## config.mk

```make
export PLATFORM = asap7
export DESIGN_NAME = pipeline_hazard_ctrl_flat
export DESIGN_NICKNAME = d
export VERILOG_FILES = /design/src/rtl/pipeline_hazard_ctrl_if.sv /design/src/rtl/pipeline_hazard_ctrl.sv /design/src/flat_wrapper.sv
export SDC_FILE = /design/constraint.sdc
export NUM_CORES = 1
export LEC_CHECK = 0
export BUFFER_PORTS_ARGS = -buffer_cell BUFx2_ASAP7_75t_R
export CAP_MARGIN = 0
export CORE_MARGIN = 1
export CORE_UTILIZATION = 45
export CORNER = BC
export DETAILED_ROUTE_END_ITERATION = 10
export PLACE_DENSITY = 0.77
export SYNTH_ARGS = -nofsm -noshare
export SYNTH_HDL_FRONTEND = slang
export SYNTH_SLANG_ARGS = --single-unit
```

## constraint.sdc

```tcl
# times in ps, capacitances in fF
create_clock -name clk -period 360 [get_ports clk]
set_clock_uncertainty 10 [all_clocks]
set_input_delay 90 -clock clk [delete_from_list [all_inputs] [get_ports clk]]
set_output_delay 90 -clock clk [all_outputs]
set_load 2 [all_outputs]
```

## src/rtl/pipeline_hazard_ctrl_if.sv

```systemverilog
// pipeline_hazard_ctrl_if: datapath/VU handshake bundle for the pipeline hazard controller
interface pipeline_hazard_ctrl_if #(
    parameter int PERF_W = 16
) ();
    logic              d_valid;
    logic [3:0]        d_rs1;
    logic [3:0]        d_rs2;
    logic              d_use_rs1;
    logic              d_use_rs2;
    logic              d_vec;
    logic [3:0]        e_rd;
    logic              e_regWrite;
    logic [1:0]        e_resultSrc;
    logic              e_pcSrc;
    logic [3:0]        e_rs1;
    logic [3:0]        e_rs2;
    logic [3:0]        m_rd;
    logic [3:0]        w_rd;
    logic              m_regWrite;
    logic              w_regWrite;
    logic              vu_done;
    logic              stall_f;
    logic              stall_d;
    logic              flush_d;
    logic              flush_e;
    logic [1:0]        fwd_a;
    logic [1:0]        fwd_b;
    logic              vu_start;
    logic              vu_abort;
    logic              err_timeout;
    logic [PERF_W-1:0] stall_cnt;

    modport master (
        output d_valid, d_rs1, d_rs2, d_use_rs1, d_use_rs2, d_vec,
               e_rd, e_regWrite, e_resultSrc, e_pcSrc, e_rs1, e_rs2,
               m_rd, w_rd, m_regWrite, w_regWrite, vu_done,
        input  stall_f, stall_d, flush_d, flush_e, fwd_a, fwd_b,
               vu_start, vu_abort, err_timeout, stall_cnt
    );

    modport slave (
        input  d_valid, d_rs1, d_rs2, d_use_rs1, d_use_rs2, d_vec,
               e_rd, e_regWrite, e_resultSrc, e_pcSrc, e_rs1, e_rs2,
               m_rd, w_rd, m_regWrite, w_regWrite, vu_done,
        output stall_f, stall_d, flush_d, flush_e, fwd_a, fwd_b,
               vu_start, vu_abort, err_timeout, stall_cnt
    );
endinterface

```

## src/rtl/pipeline_hazard_ctrl.sv

```systemverilog
// pipeline_hazard_ctrl: stall/flush/forwarding sequencer with VU issue and timeout watchdog
module pipeline_hazard_ctrl #(
    parameter int         VU_TIMEOUT = 64,
    parameter logic [1:0] LOAD_SRC   = 2'b01,
    parameter int         PERF_W     = 16
) (
    input logic                    clk,
    input logic                    reset_n,
    pipeline_hazard_ctrl_if.slave  bus
);
    localparam int CW = $clog2(VU_TIMEOUT);

    typedef enum logic {RUN, VU_BUSY} state_t;

    state_t            r_state;
    logic [CW-1:0]     r_cnt;
    logic              r_err;
    logic [PERF_W-1:0] r_stall_cnt;

    logic w_lu, w_br, w_lu_st, w_issue, w_busy, w_to, w_hold, w_stall;
    logic w_ma, w_wa, w_mb, w_wb;

    // Hazard detection and per-state control decode; everything is held low while in reset
    always_comb begin
        w_ma    = bus.m_regWrite && bus.m_rd != 4'd0 && bus.m_rd == bus.e_rs1;
        w_wa    = bus.w_regWrite && bus.w_rd != 4'd0 && bus.w_rd == bus.e_rs1;
        w_mb    = bus.m_regWrite && bus.m_rd != 4'd0 && bus.m_rd == bus.e_rs2;
        w_wb    = bus.w_regWrite && bus.w_rd != 4'd0 && bus.w_rd == bus.e_rs2;
        w_lu    = bus.d_valid && bus.e_regWrite && bus.e_resultSrc == LOAD_SRC && bus.e_rd != 4'd0 &&
                  ((bus.d_use_rs1 && bus.d_rs1 == bus.e_rd) || (bus.d_use_rs2 && bus.d_rs2 == bus.e_rd));
        w_br    = r_state == RUN && bus.e_pcSrc;
        w_lu_st = r_state == RUN && !bus.e_pcSrc && w_lu;
        w_issue = r_state == RUN && !bus.e_pcSrc && !w_lu && bus.d_valid && bus.d_vec;
        w_busy  = r_state == VU_BUSY;
        w_to    = w_busy && !bus.vu_done && r_cnt == CW'(VU_TIMEOUT - 1);
        w_hold  = w_busy && !bus.vu_done && !w_to;
        w_stall = reset_n && (w_lu_st || w_issue || w_hold);
        bus.stall_f     = w_stall;
        bus.stall_d     = w_stall;
        bus.flush_d     = reset_n && w_br;
        bus.flush_e     = reset_n && (w_br || w_lu_st || w_issue || w_hold);
        bus.vu_start    = reset_n && w_issue;
        bus.vu_abort    = reset_n && w_to;
        bus.fwd_a       = !reset_n ? 2'b00 : w_ma ? 2'b10 : w_wa ? 2'b01 : 2'b00;
        bus.fwd_b       = !reset_n ? 2'b00 : w_mb ? 2'b10 : w_wb ? 2'b01 : 2'b00;
        bus.err_timeout = r_err;
        bus.stall_cnt   = r_stall_cnt;
    end

    // FSM, VU busy counter, sticky timeout flag and saturating stall counter
    always_ff @(posedge clk or negedge reset_n) begin
        if (!reset_n) begin
            r_state     <= RUN;
            r_cnt       <= '0;
            r_err       <= 1'b0;
            r_stall_cnt <= '0;
        end else begin
            if (w_issue) begin
                r_state <= VU_BUSY;
                r_cnt   <= '0;
            end else if (w_busy) begin
                r_cnt <= r_cnt + 1'b1;
                if (bus.vu_done || w_to) r_state <= RUN;
            end
            if (w_to) r_err <= 1'b1;
            if (w_stall && !(&r_stall_cnt)) r_stall_cnt <= r_stall_cnt + 1'b1;
        end
    end
endmodule
```

## src/flat_wrapper.sv

```systemverilog
// flat-port wrapper written by rule: the top's interface ports become plain ports
module pipeline_hazard_ctrl_flat 
#(
    parameter int         VU_TIMEOUT = 64,
    parameter logic [1:0] LOAD_SRC   = 2'b01,
    parameter int         PERF_W     = 16
)
  (clk, reset_n, bus_d_valid, bus_d_rs1, bus_d_rs2, bus_d_use_rs1, bus_d_use_rs2, bus_d_vec, bus_e_rd, bus_e_regWrite, bus_e_resultSrc, bus_e_pcSrc, bus_e_rs1, bus_e_rs2, bus_m_rd, bus_w_rd, bus_m_regWrite, bus_w_regWrite, bus_vu_done, bus_stall_f, bus_stall_d, bus_flush_d, bus_flush_e, bus_fwd_a, bus_fwd_b, bus_vu_start, bus_vu_abort, bus_err_timeout, bus_stall_cnt);
  pipeline_hazard_ctrl_if #(.PERF_W(PERF_W)) bus_i ();
  input logic clk;
  input logic reset_n;
  input wire logic [$bits(bus_i.d_valid)-1:0] bus_d_valid;
  input wire logic [$bits(bus_i.d_rs1)-1:0] bus_d_rs1;
  input wire logic [$bits(bus_i.d_rs2)-1:0] bus_d_rs2;
  input wire logic [$bits(bus_i.d_use_rs1)-1:0] bus_d_use_rs1;
  input wire logic [$bits(bus_i.d_use_rs2)-1:0] bus_d_use_rs2;
  input wire logic [$bits(bus_i.d_vec)-1:0] bus_d_vec;
  input wire logic [$bits(bus_i.e_rd)-1:0] bus_e_rd;
  input wire logic [$bits(bus_i.e_regWrite)-1:0] bus_e_regWrite;
  input wire logic [$bits(bus_i.e_resultSrc)-1:0] bus_e_resultSrc;
  input wire logic [$bits(bus_i.e_pcSrc)-1:0] bus_e_pcSrc;
  input wire logic [$bits(bus_i.e_rs1)-1:0] bus_e_rs1;
  input wire logic [$bits(bus_i.e_rs2)-1:0] bus_e_rs2;
  input wire logic [$bits(bus_i.m_rd)-1:0] bus_m_rd;
  input wire logic [$bits(bus_i.w_rd)-1:0] bus_w_rd;
  input wire logic [$bits(bus_i.m_regWrite)-1:0] bus_m_regWrite;
  input wire logic [$bits(bus_i.w_regWrite)-1:0] bus_w_regWrite;
  input wire logic [$bits(bus_i.vu_done)-1:0] bus_vu_done;
  output wire logic [$bits(bus_i.stall_f)-1:0] bus_stall_f;
  output wire logic [$bits(bus_i.stall_d)-1:0] bus_stall_d;
  output wire logic [$bits(bus_i.flush_d)-1:0] bus_flush_d;
  output wire logic [$bits(bus_i.flush_e)-1:0] bus_flush_e;
  output wire logic [$bits(bus_i.fwd_a)-1:0] bus_fwd_a;
  output wire logic [$bits(bus_i.fwd_b)-1:0] bus_fwd_b;
  output wire logic [$bits(bus_i.vu_start)-1:0] bus_vu_start;
  output wire logic [$bits(bus_i.vu_abort)-1:0] bus_vu_abort;
  output wire logic [$bits(bus_i.err_timeout)-1:0] bus_err_timeout;
  output wire logic [$bits(bus_i.stall_cnt)-1:0] bus_stall_cnt;
  assign bus_i.d_valid = bus_d_valid;
  assign bus_i.d_rs1 = bus_d_rs1;
  assign bus_i.d_rs2 = bus_d_rs2;
  assign bus_i.d_use_rs1 = bus_d_use_rs1;
  assign bus_i.d_use_rs2 = bus_d_use_rs2;
  assign bus_i.d_vec = bus_d_vec;
  assign bus_i.e_rd = bus_e_rd;
  assign bus_i.e_regWrite = bus_e_regWrite;
  assign bus_i.e_resultSrc = bus_e_resultSrc;
  assign bus_i.e_pcSrc = bus_e_pcSrc;
  assign bus_i.e_rs1 = bus_e_rs1;
  assign bus_i.e_rs2 = bus_e_rs2;
  assign bus_i.m_rd = bus_m_rd;
  assign bus_i.w_rd = bus_w_rd;
  assign bus_i.m_regWrite = bus_m_regWrite;
  assign bus_i.w_regWrite = bus_w_regWrite;
  assign bus_i.vu_done = bus_vu_done;
  assign bus_stall_f = bus_i.stall_f;
  assign bus_stall_d = bus_i.stall_d;
  assign bus_flush_d = bus_i.flush_d;
  assign bus_flush_e = bus_i.flush_e;
  assign bus_fwd_a = bus_i.fwd_a;
  assign bus_fwd_b = bus_i.fwd_b;
  assign bus_vu_start = bus_i.vu_start;
  assign bus_vu_abort = bus_i.vu_abort;
  assign bus_err_timeout = bus_i.err_timeout;
  assign bus_stall_cnt = bus_i.stall_cnt;
  pipeline_hazard_ctrl #(.VU_TIMEOUT(VU_TIMEOUT), .LOAD_SRC(LOAD_SRC), .PERF_W(PERF_W)) u_core (.clk(clk), .reset_n(reset_n), .bus(bus_i));
endmodule
```

==> impl_metrics.env, run 1 <==
export IMPL_status="complete, no violations"
export IMPL_grt_remaining_overflow=0
export IMPL_slew_viol_final=0
export IMPL_end_kind="output port"
export IMPL_die_area_um2=88.8
export IMPL_clk_latency_ps=36
export IMPL_maxCapViolCount=0
export IMPL_drtPass1Iterations=2
export IMPL_cp_required_ps=260
export IMPL_synth_avg_cell_area_um2=0.143
export IMPL_rsz0062_at_grt="false"
export IMPL_crit_path_start_kind="input pin"
export IMPL_clockBufferDepth=2
export IMPL_die_y_um=9.42
export IMPL_path_cells="BUFx2 > OR4x1 > AND5x1 > AND5x1 > OA31x2 > OR2x2 > AO21x1 > BUFx2"
export IMPL_portBuffers=67
export IMPL_grt_pass1_vias=1934
export IMPL_period_needed_ps=350
export IMPL_crit_fanout=3
export IMPL_crit_slowest_cell="AND5x1"
export IMPL_power_density_nw_per_um2=8350
export IMPL_viasPerCell=5.84
export IMPL_route_detailed_drc=0
export IMPL_grt_max_degree=21
export IMPL_post_route_period_util_pct=97.2
export IMPL_hold_viol=0
export IMPL_tns_ps=0
export IMPL_p_leak_nw=19.2
export IMPL_cpPeakStageDelay_ps=31
export IMPL_wirelength_um=465
export IMPL_antenna_cells=0
export IMPL_place_congestion=0.533
export IMPL_grt_pass1_wl_um=798
export IMPL_num_nets_final=307
export IMPL_rr_startpoint="u_core.bus.stall_cnt[1]"
export IMPL_initial_core_util_pct=46.3
export IMPL_die_w_um=9.42
export IMPL_clock_sinks=24
export IMPL_drive_above_1_share_pct=49.6
export IMPL_post_drt_wl_per_cell_um=1.46
export IMPL_cts_setup_buffers=0
export IMPL_tightest_slew_ps=86.6
export IMPL_synth_cell_types=29
export IMPL_io_pins=68
export IMPL_timing_hold_worst_path_depth=1
export IMPL_vias=1858
export IMPL_cts_hold_buf=0
export IMPL_r2r_slack_ps=59
export IMPL_syn_area_um2=24.8
export IMPL_syn_inst=173
export IMPL_ys_seq_elements=24
export IMPL_track_usage_pct=6.87
export IMPL_hold_path_class="reg2reg"
export IMPL_relSlewSlack_pct=72.9
export IMPL_crit_start="bus_e_rd[3]"
export IMPL_arrival_ps=250
export IMPL_first_iter_violations=29
export IMPL_max_freq_mhz=2860
export IMPL_synth_seq_area_share_pct=36.7
export IMPL_fin_hold_ws_ps=28.8
export IMPL_clkTransAtPathRegs_ps=27
export IMPL_cts_tree="built"
export IMPL_cts_resized=0
export IMPL_timing_rr_end="u_core.bus.stall_cnt[4]"
export IMPL_ant_nets=0
export IMPL_ys_flop_type="DFFASRHQNx1"
export IMPL_cts_made_buffers=3
export IMPL_rows=27
export IMPL_core_area_um2=53.5
export IMPL_clockRootBuffer="BUFx2"
export IMPL_hold_end="u_core.bus.err_timeout"
export IMPL_rr_worst_depth=7
export IMPL_area_growth_pct=29.8
export IMPL_hpwlAfterDp_um=398
export IMPL_p_total_mw=0.269
export IMPL_h_tree_depth=1
export IMPL_synth_warnings=1
export IMPL_hp_start="u_core.bus.err_timeout"
export IMPL_peakVddDrop_mv=1.84
export IMPL_setup_viol=0
export IMPL_synthArstFlopShare_pct=100
export IMPL_worstSetupPathType="in2out"
## per-stage QoR
| stage | cell area [um2] | instances | util [%] | setup slack, ps |
|---|---|---|---|---|
| floorplan | 25.8 | 196 | - | 27.7 |
| global placement | 32.0 | 315 | 59.7 | 11.1 |
| detailed placement | 32.0 | 315 | 59.7 | 9.92 |
| finish | 32.2 | 318 | 60.1 | 10.1 |
| CTS | 32.2 | 318 | 60.1 | 9.89 |
| global route | 32.2 | 318 | 60.1 | 4.81 |
## final cells by class
class	count	area, um2
Tie cell	24	1.05
Inverter	27	1.18
Sequential cell	24	9.10
Multi-Input combinational cell	117	14.0
Fill cell	309	21.4
Clock buffer	3	0.219
Timing Repair Buffer	69	5.06
Tap cell	54	1.57
## cells in the mapped netlist (all sizes together), types with 2 or more instances
cell type,number,share of area (%)
AND3,14,4.9
XOR2,2,1.3
OR2,2,0.71
OA21,4,1.6
AO21,2,0.71
NOR2,3,1.1
INV,27,4.8
OR3,14,6.2
BUF,4,1.9
OR4,9,4.0
AND4,5,2.1
AND5,2,0.94
OR5,3,1.4
XNOR2,31,20
AND2,8,2.8
NAND2,8,2.8
OAI21,7,3.3
DFFASRHQN,24,37
## critical path: cells and delay by family
kind,cells,cell delay [ps]
buf+inv,2,29
compound gates,2,39
simple gates,4,91
## flip-flops by register name (all words and copies together), names as in the netlist
signal,count
u_core.r_cnt,6
u_core.r_state,1
u_core.bus.err_timeout,1
u_core.bus.stall_cnt,16
## routing by layer
| layer | vias up | track usage (%) | routed length (um) |
|---|---|---|---|
| M2 | 963 | 13.4 | 158 |
| M5 | 0 | 3.60 | 39 |
| M3 | 113 | 13.9 | 230 |
| M4 | 50 | 2.65 | 37 |
| M1 | 732 | - | - |
| M7 | - | 0 | 0 |
| M6 | 0 | 0 | 0 |
## logic make-up after synthesis
group	count (synthesis)	synth area share (%)
xor+xnor	33	21.6
compound gates	16	7.82
flops	24	36.7
buf+inv	31	6.65
other cells	1	0.176
simple gates	68	27.0
## power breakdown
| group | internal [mW] | switching, mW |
|---|---|---|
| combinational | 0.0608 | 0.0444 |
| clock | 0.0115 | 0.0287 |
| sequential | 0.100 | 0.0229 |
## how the worst max path moves through the flow
stage	to	slack, ps	cells after the start
after floorplan	bus_stall_f	28	7
after global placement	bus_flush_e	11	8
after detailed placement	bus_flush_e	10	8
after CTS	bus_flush_e	10	8
after global routing	bus_flush_e	5	8
final	bus_flush_e	10	8
## cell usage in the layout, fill, tap and decap left out, types with 5 or more instances in the layout
cell type / Yosys / final
AND2x2: 8 / 8
AND3x1: 14 / 14
BUFx2: 2 / 70
DFFASRHQNx1: 24 / 24
INVx1: 27 / 27
NAND2x1: 8 / 8
OAI21x1: 7 / 7
OR3x1: 5 / 5
OR3x4: 6 / 6
OR4x2: 5 / 5
TIEHIx1: 1 / 24
XNOR2x1: 5 / 5
XNOR2x2: 26 / 26
Note: power is estimated with default switching activity, not from simulation.
==> run 2, diff against run 1 <==
Settings changed: BUFFER_PORTS_ARGS -buffer_cell BUFx2_ASAP7_75t_R to unset, CORE_MARGIN 1 to 1.5, DONT_BUFFER_PORTS set to 1, PLACE_DENSITY 0.77 to 0.66.
==> run 2 against run 1 <==
Sequential power barely moved. Critical path depth fell by 3. Maximum frequency rose by 7.3%. Combinational power fell by 26%. Clock power fell by 4%. Utilization fell by 9.8 points. Die area rose by 22%. Design area fell by 16%. Cell count fell by 22%. Clock-buffer cell count did not move. Largest cell class unchanged. Highest routed layer unchanged.
==> impl_metrics.env, run 2 (synthesized netlist as in run 1, its figures left out) <==
export IMPL_status="complete, no violations"
export IMPL_setup_viol=0
export IMPL_wl_m3_um=243
export IMPL_portBuffers=0
export IMPL_io_pins=68
export IMPL_die_area_um2=109
export IMPL_die_w_um=10.4
export IMPL_grt_pass1_wl_um=797
export IMPL_clkTransAtPathRegs_ps=26
export IMPL_clk_latency_ps=35
export IMPL_clock_sinks=24
export IMPL_crit_fanout=7
export IMPL_vias=1619
export IMPL_largest_register_ff_count=16
export IMPL_route_detailed_drc=0
export IMPL_die_y_um=10.4
export IMPL_arrival_ps=226
export IMPL_tightest_slew_ps=88.1
export IMPL_cts_resized=0
export IMPL_cts_made_buffers=3
export IMPL_track_usage_pct=5.56
export IMPL_grt_max_degree=34
export IMPL_tns_ps=0
export IMPL_p_leak_nw=15.4
export IMPL_viasPerCell=6.50
export IMPL_use_m4_pct=1.98
export IMPL_crit_path_start_kind="flop"
export IMPL_hold_path_class="in2async"
export IMPL_slew_viol_final=0
export IMPL_drive_above_1_share_pct=31.8
export IMPL_post_place_ws_ps=34.1
export IMPL_grtUsagem3_pct=12.0
export IMPL_first_iter_violations=24
export IMPL_end_kind="output port"
export IMPL_r2r_slack_ps=58
export IMPL_final_util_pct=50.3
export IMPL_cts_tree="built"
export IMPL_core_area_um2=53.9
export IMPL_postLayoutCellArea_um2=27.1
export IMPL_hpwlAfterDp_um=425
export IMPL_final_common_cell="INVx1"
export IMPL_grt_pass1_vias=1573
export IMPL_grt_remaining_overflow=0
export IMPL_rr_worst_depth=7
export IMPL_fin_ws_ps=33.8
export IMPL_area_growth_pct=9.41
export IMPL_post_drt_wl_per_cell_um=1.97
export IMPL_timing_rr_end="u_core.bus.stall_cnt[6]"
export IMPL_antenna_cells=0
export IMPL_drtPass1Iterations=2
export IMPL_wirelength_um=491
export IMPL_gr_usage_m2_pct=9.85
export IMPL_cts_setup_buffers=0
export IMPL_relSlewSlack_pct=72.5
export IMPL_rr_startpoint="u_core.bus.stall_cnt[1]"
export IMPL_peakVddDrop_mv=2.18
export IMPL_cp_required_ps=260
export IMPL_place_congestion=0.538
export IMPL_cts_hold_buf=0
export IMPL_maxCapViolCount=0
export IMPL_power_density_nw_per_um2=8790
export IMPL_fin_cells=249
export IMPL_dpl_cell_area_um2=26.9
export IMPL_worstSetupPathType="reg2out"
export IMPL_wirelength_m2_um=144
export IMPL_layout_common_cells="27 x INVx1, 26 x XNOR2x2, 24 x DFFASRHQNx1, 24 x TIEHIx1, 14 x AND3x1"
export IMPL_clockRootBuffer="BUFx2"
export IMPL_grt_busiest_layer="M3"
export IMPL_rows=27
export IMPL_ant_nets=0
export IMPL_rsz0062_at_grt="false"
export IMPL_post_route_period_util_pct=90.6
export IMPL_period_needed_ps=326
export IMPL_hold_viol=0
export IMPL_max_freq_mhz=3070
export IMPL_dp_cells=246
export IMPL_initial_core_util_pct=46.0
export IMPL_route_m4_wl_um=40
export IMPL_h_tree_depth=1
export IMPL_crit_start="u_core.r_state"
export IMPL_clockBufferDepth=2
export IMPL_num_nets_final=238
## run 2: layer usage
layer / vias to the layer above / share of wire [%]
M2: 845 / 29
M3: 124 / 49
M4: 59 / 8.1
M7: - / 0
M6: 0 / 0
M5: 0 / 13
M1: 591 / -
## run 2: where the power goes
| group | leakage (nW) | internal, mW | switching, mW |
|---|---|---|---|
| Combinational | 12.7 | 0.0437 | 0.0336 |
| Clock | 0.130 | 0.0115 | 0.0272 |
| Sequential | 2.66 | 0.100 | 0.0220 |
| Total | 15.4 | 0.156 | 0.0828 |
## run 2: worst max path at each step
stage | to | slack [ps] | cells past startpoint
final | bus_vu_abort | 34 | 5
after global routing | bus_vu_abort | 25 | 5
after CTS | bus_vu_abort | 33 | 5
after detailed placement | bus_stall_f | 34 | 6
after global placement | bus_stall_d | 36 | 6
after floorplan | bus_stall_f | 28 | 7
## run 2: layout make-up
type | count | area (um2)
Multi-Input combinational cell | 117 | 14.0
Tap cell | 54 | 1.57
Tie cell | 24 | 1.05
Inverter | 27 | 1.18
Fill cell | 291 | 26.8
Clock buffer | 3 | 0.219
Sequential cell | 24 | 9.10
## run 2: per-stage QoR
step	hold WS, ps	power, mW
floorplan	26.0	0.198
global placement	28.4	0.201
detailed placement	27.7	0.203
CTS	22.9	0.241
global route	20.5	0.248
finish	24.1	0.238
## run 2: worst max-delay path: stages, from the launching register on
cell and delay, ps:
DFFASRHQNx1 63, OR3x1 35, OR2x2 23, OR3x1 27, OR3x1 27, NOR2x1 14
==> run 3, diff against run 2 <==
Settings changed: CTS_CLUSTER_DIAMETER set to 40, PLACE_DENSITY 0.66 to unset.
Clock period 360 ps to 345 ps, I/O delays scaled along.
==> run 3 against run 2 <==
Via count fell by 0.37%. Utilization increased by 0.32 points. Sequential share of layout area shrank 0.22 points. Largest cell class unchanged. Global-route usage decreased by 0.15 points. Register-to-register slack worse by 16 ps. Critical endpoint unchanged. Die area is the same. Combinational power up 3.6%. Clock-buffer cell count increased by 1. Worst setup slack worse by 13 ps. Worst hold slack worse by 5.4 ps.
==> impl_metrics.env, run 3 (synthesized netlist as in run 1, its figures left out) <==
export IMPL_rsz0062_at_grt="false"
export IMPL_grt_pass1_wl_um=763
export IMPL_cpPeakStageDelay_ps=63
export IMPL_clockRootBuffer="BUFx2"
export IMPL_worstSetupPathType="reg2out"
export IMPL_grt_pass1_vias=1557
export IMPL_hold_viol=0
export IMPL_post_drt_wl_per_cell_um=1.94
export IMPL_max_freq_mhz=3090
export IMPL_die_w_um=10.4
export IMPL_post_route_period_util_pct=93.9
export IMPL_final_common_cell="INVx1"
export IMPL_layout_common_cells="27 x INVx1, 26 x XNOR2x2, 24 x DFFASRHQNx1, 24 x TIEHIx1, 14 x AND3x1"
export IMPL_dp_cells=246
export IMPL_ant_nets=0
export IMPL_crit_path_start_kind="flop"
export IMPL_track_usage_pct=5.41
export IMPL_die_y_um=10.4
export IMPL_route_detailed_drc=0
export IMPL_cts_tree="built"
export IMPL_fin_ws_ps=21.0
export IMPL_initial_core_util_pct=46.0
export IMPL_vias=1613
export IMPL_tns_ps=0
export IMPL_crit_slowest_cell="DFFASRHQNx1"
export IMPL_tightest_slew_ps=88.2
export IMPL_rows=27
export IMPL_power_density_nw_per_um2=9680
export IMPL_crit_fanout=7
export IMPL_rr_worst_depth=7
export IMPL_antenna_cells=0
export IMPL_slew_viol_final=0
export IMPL_hold_path_class="in2async"
export IMPL_maxCapViolCount=0
export IMPL_place_congestion=0.528
export IMPL_cts_made_buffers=3
export IMPL_relSlewSlack_pct=72.4
export IMPL_largest_register_ff_count=16
export IMPL_cp_num_buf_inv=0
export IMPL_cts_resized=0
export IMPL_p_leak_nw=15.6
export IMPL_wirelength_um=486
export IMPL_clockBufferDepth=2
export IMPL_rr_startpoint="u_core.bus.stall_cnt[1]"
export IMPL_core_area_um2=53.9
export IMPL_hpwlAfterDp_um=411
export IMPL_num_nets_final=238
export IMPL_status="complete, no violations"
export IMPL_clkTransAtPathRegs_ps=29
export IMPL_cts_setup_buffers=0
export IMPL_p_total_mw=0.264
export IMPL_setup_viol=0
export IMPL_cp_required_ps=249
export IMPL_worst_path_most_repeated_cell="OR3x1"
export IMPL_arrival_ps=228
export IMPL_first_iter_violations=39
export IMPL_fin_cells=250
export IMPL_grt_remaining_overflow=0
export IMPL_peakVddDrop_mv=2.61
export IMPL_clk_latency_ps=36
export IMPL_drtPass1Iterations=4
export IMPL_path_cells="OR3x1 > OR2x2 > OR3x1 > OR3x1 > NOR2x1"
export IMPL_clock_sinks=24
export IMPL_portBuffers=0
export IMPL_fin_hold_ws_ps=18.7
export IMPL_area_growth_pct=10.1
export IMPL_die_area_um2=109
export IMPL_grt_max_degree=34
export IMPL_viasPerCell=6.45
export IMPL_drive_above_1_share_pct=32.1
export IMPL_post_place_ws_ps=26.3
export IMPL_h_tree_depth=1
export IMPL_period_needed_ps=324
export IMPL_r2r_slack_ps=42
export IMPL_path_delay_family="simple AND/OR/NAND/NOR gates"
export IMPL_io_pins=68
export IMPL_end_kind="output port"
export IMPL_cts_hold_buf=0
export IMPL_timing_rr_end="u_core.bus.stall_cnt[4]"
[run 3: where the power goes]
| group | switching, mW | internal (mW) |
|---|---|---|
| combinational | 0.0344 | 0.0456 |
| clock | 0.0309 | 0.0249 |
| sequential | 0.0234 | 0.105 |
| total | 0.0887 | 0.175 |
[run 3: per-stage QoR]
step	area, um2	utilization (%)
5_1_grt	27.3	50.6
3_3_place_gp	26.9	49.9
2_1_floorplan	25.8	-
3_5_place_dp	26.9	49.9
6_report	27.3	50.6
4_1_cts	27.3	50.6
[run 3: worst max path at each step]
stage | start | end | depth (start not counted)
finish | u_core.r_state | bus_vu_abort | 5
global route | u_core.r_state | bus_vu_abort | 5
CTS | u_core.r_state | bus_vu_abort | 5
detailed placement | bus_e_rd[3] | bus_stall_f | 6
global placement | bus_e_rd[3] | bus_stall_f | 6
floorplan | bus_e_rd[3] | bus_stall_f | 7
[run 3: cell type report]
type	count	area [um2]
sequential	24	9.10
fill	304	26.6
tie	24	1.05
tap	54	1.57
multi-input combinational	117	14.0
inverter	27	1.18
clock buffer	4	0.394
[run 3: layer usage]
metal / wire (um) / vias to the layer above / track usage [%]
M1: - / 591 / -
M2: 158 / 866 / 9.69
M3: 215 / 99 / 10.5
M4: 40 / 57 / 2.53
M5: 72 / 0 / 3.95
M6: 0 / 0 / 0
M7: 0 / - / 0
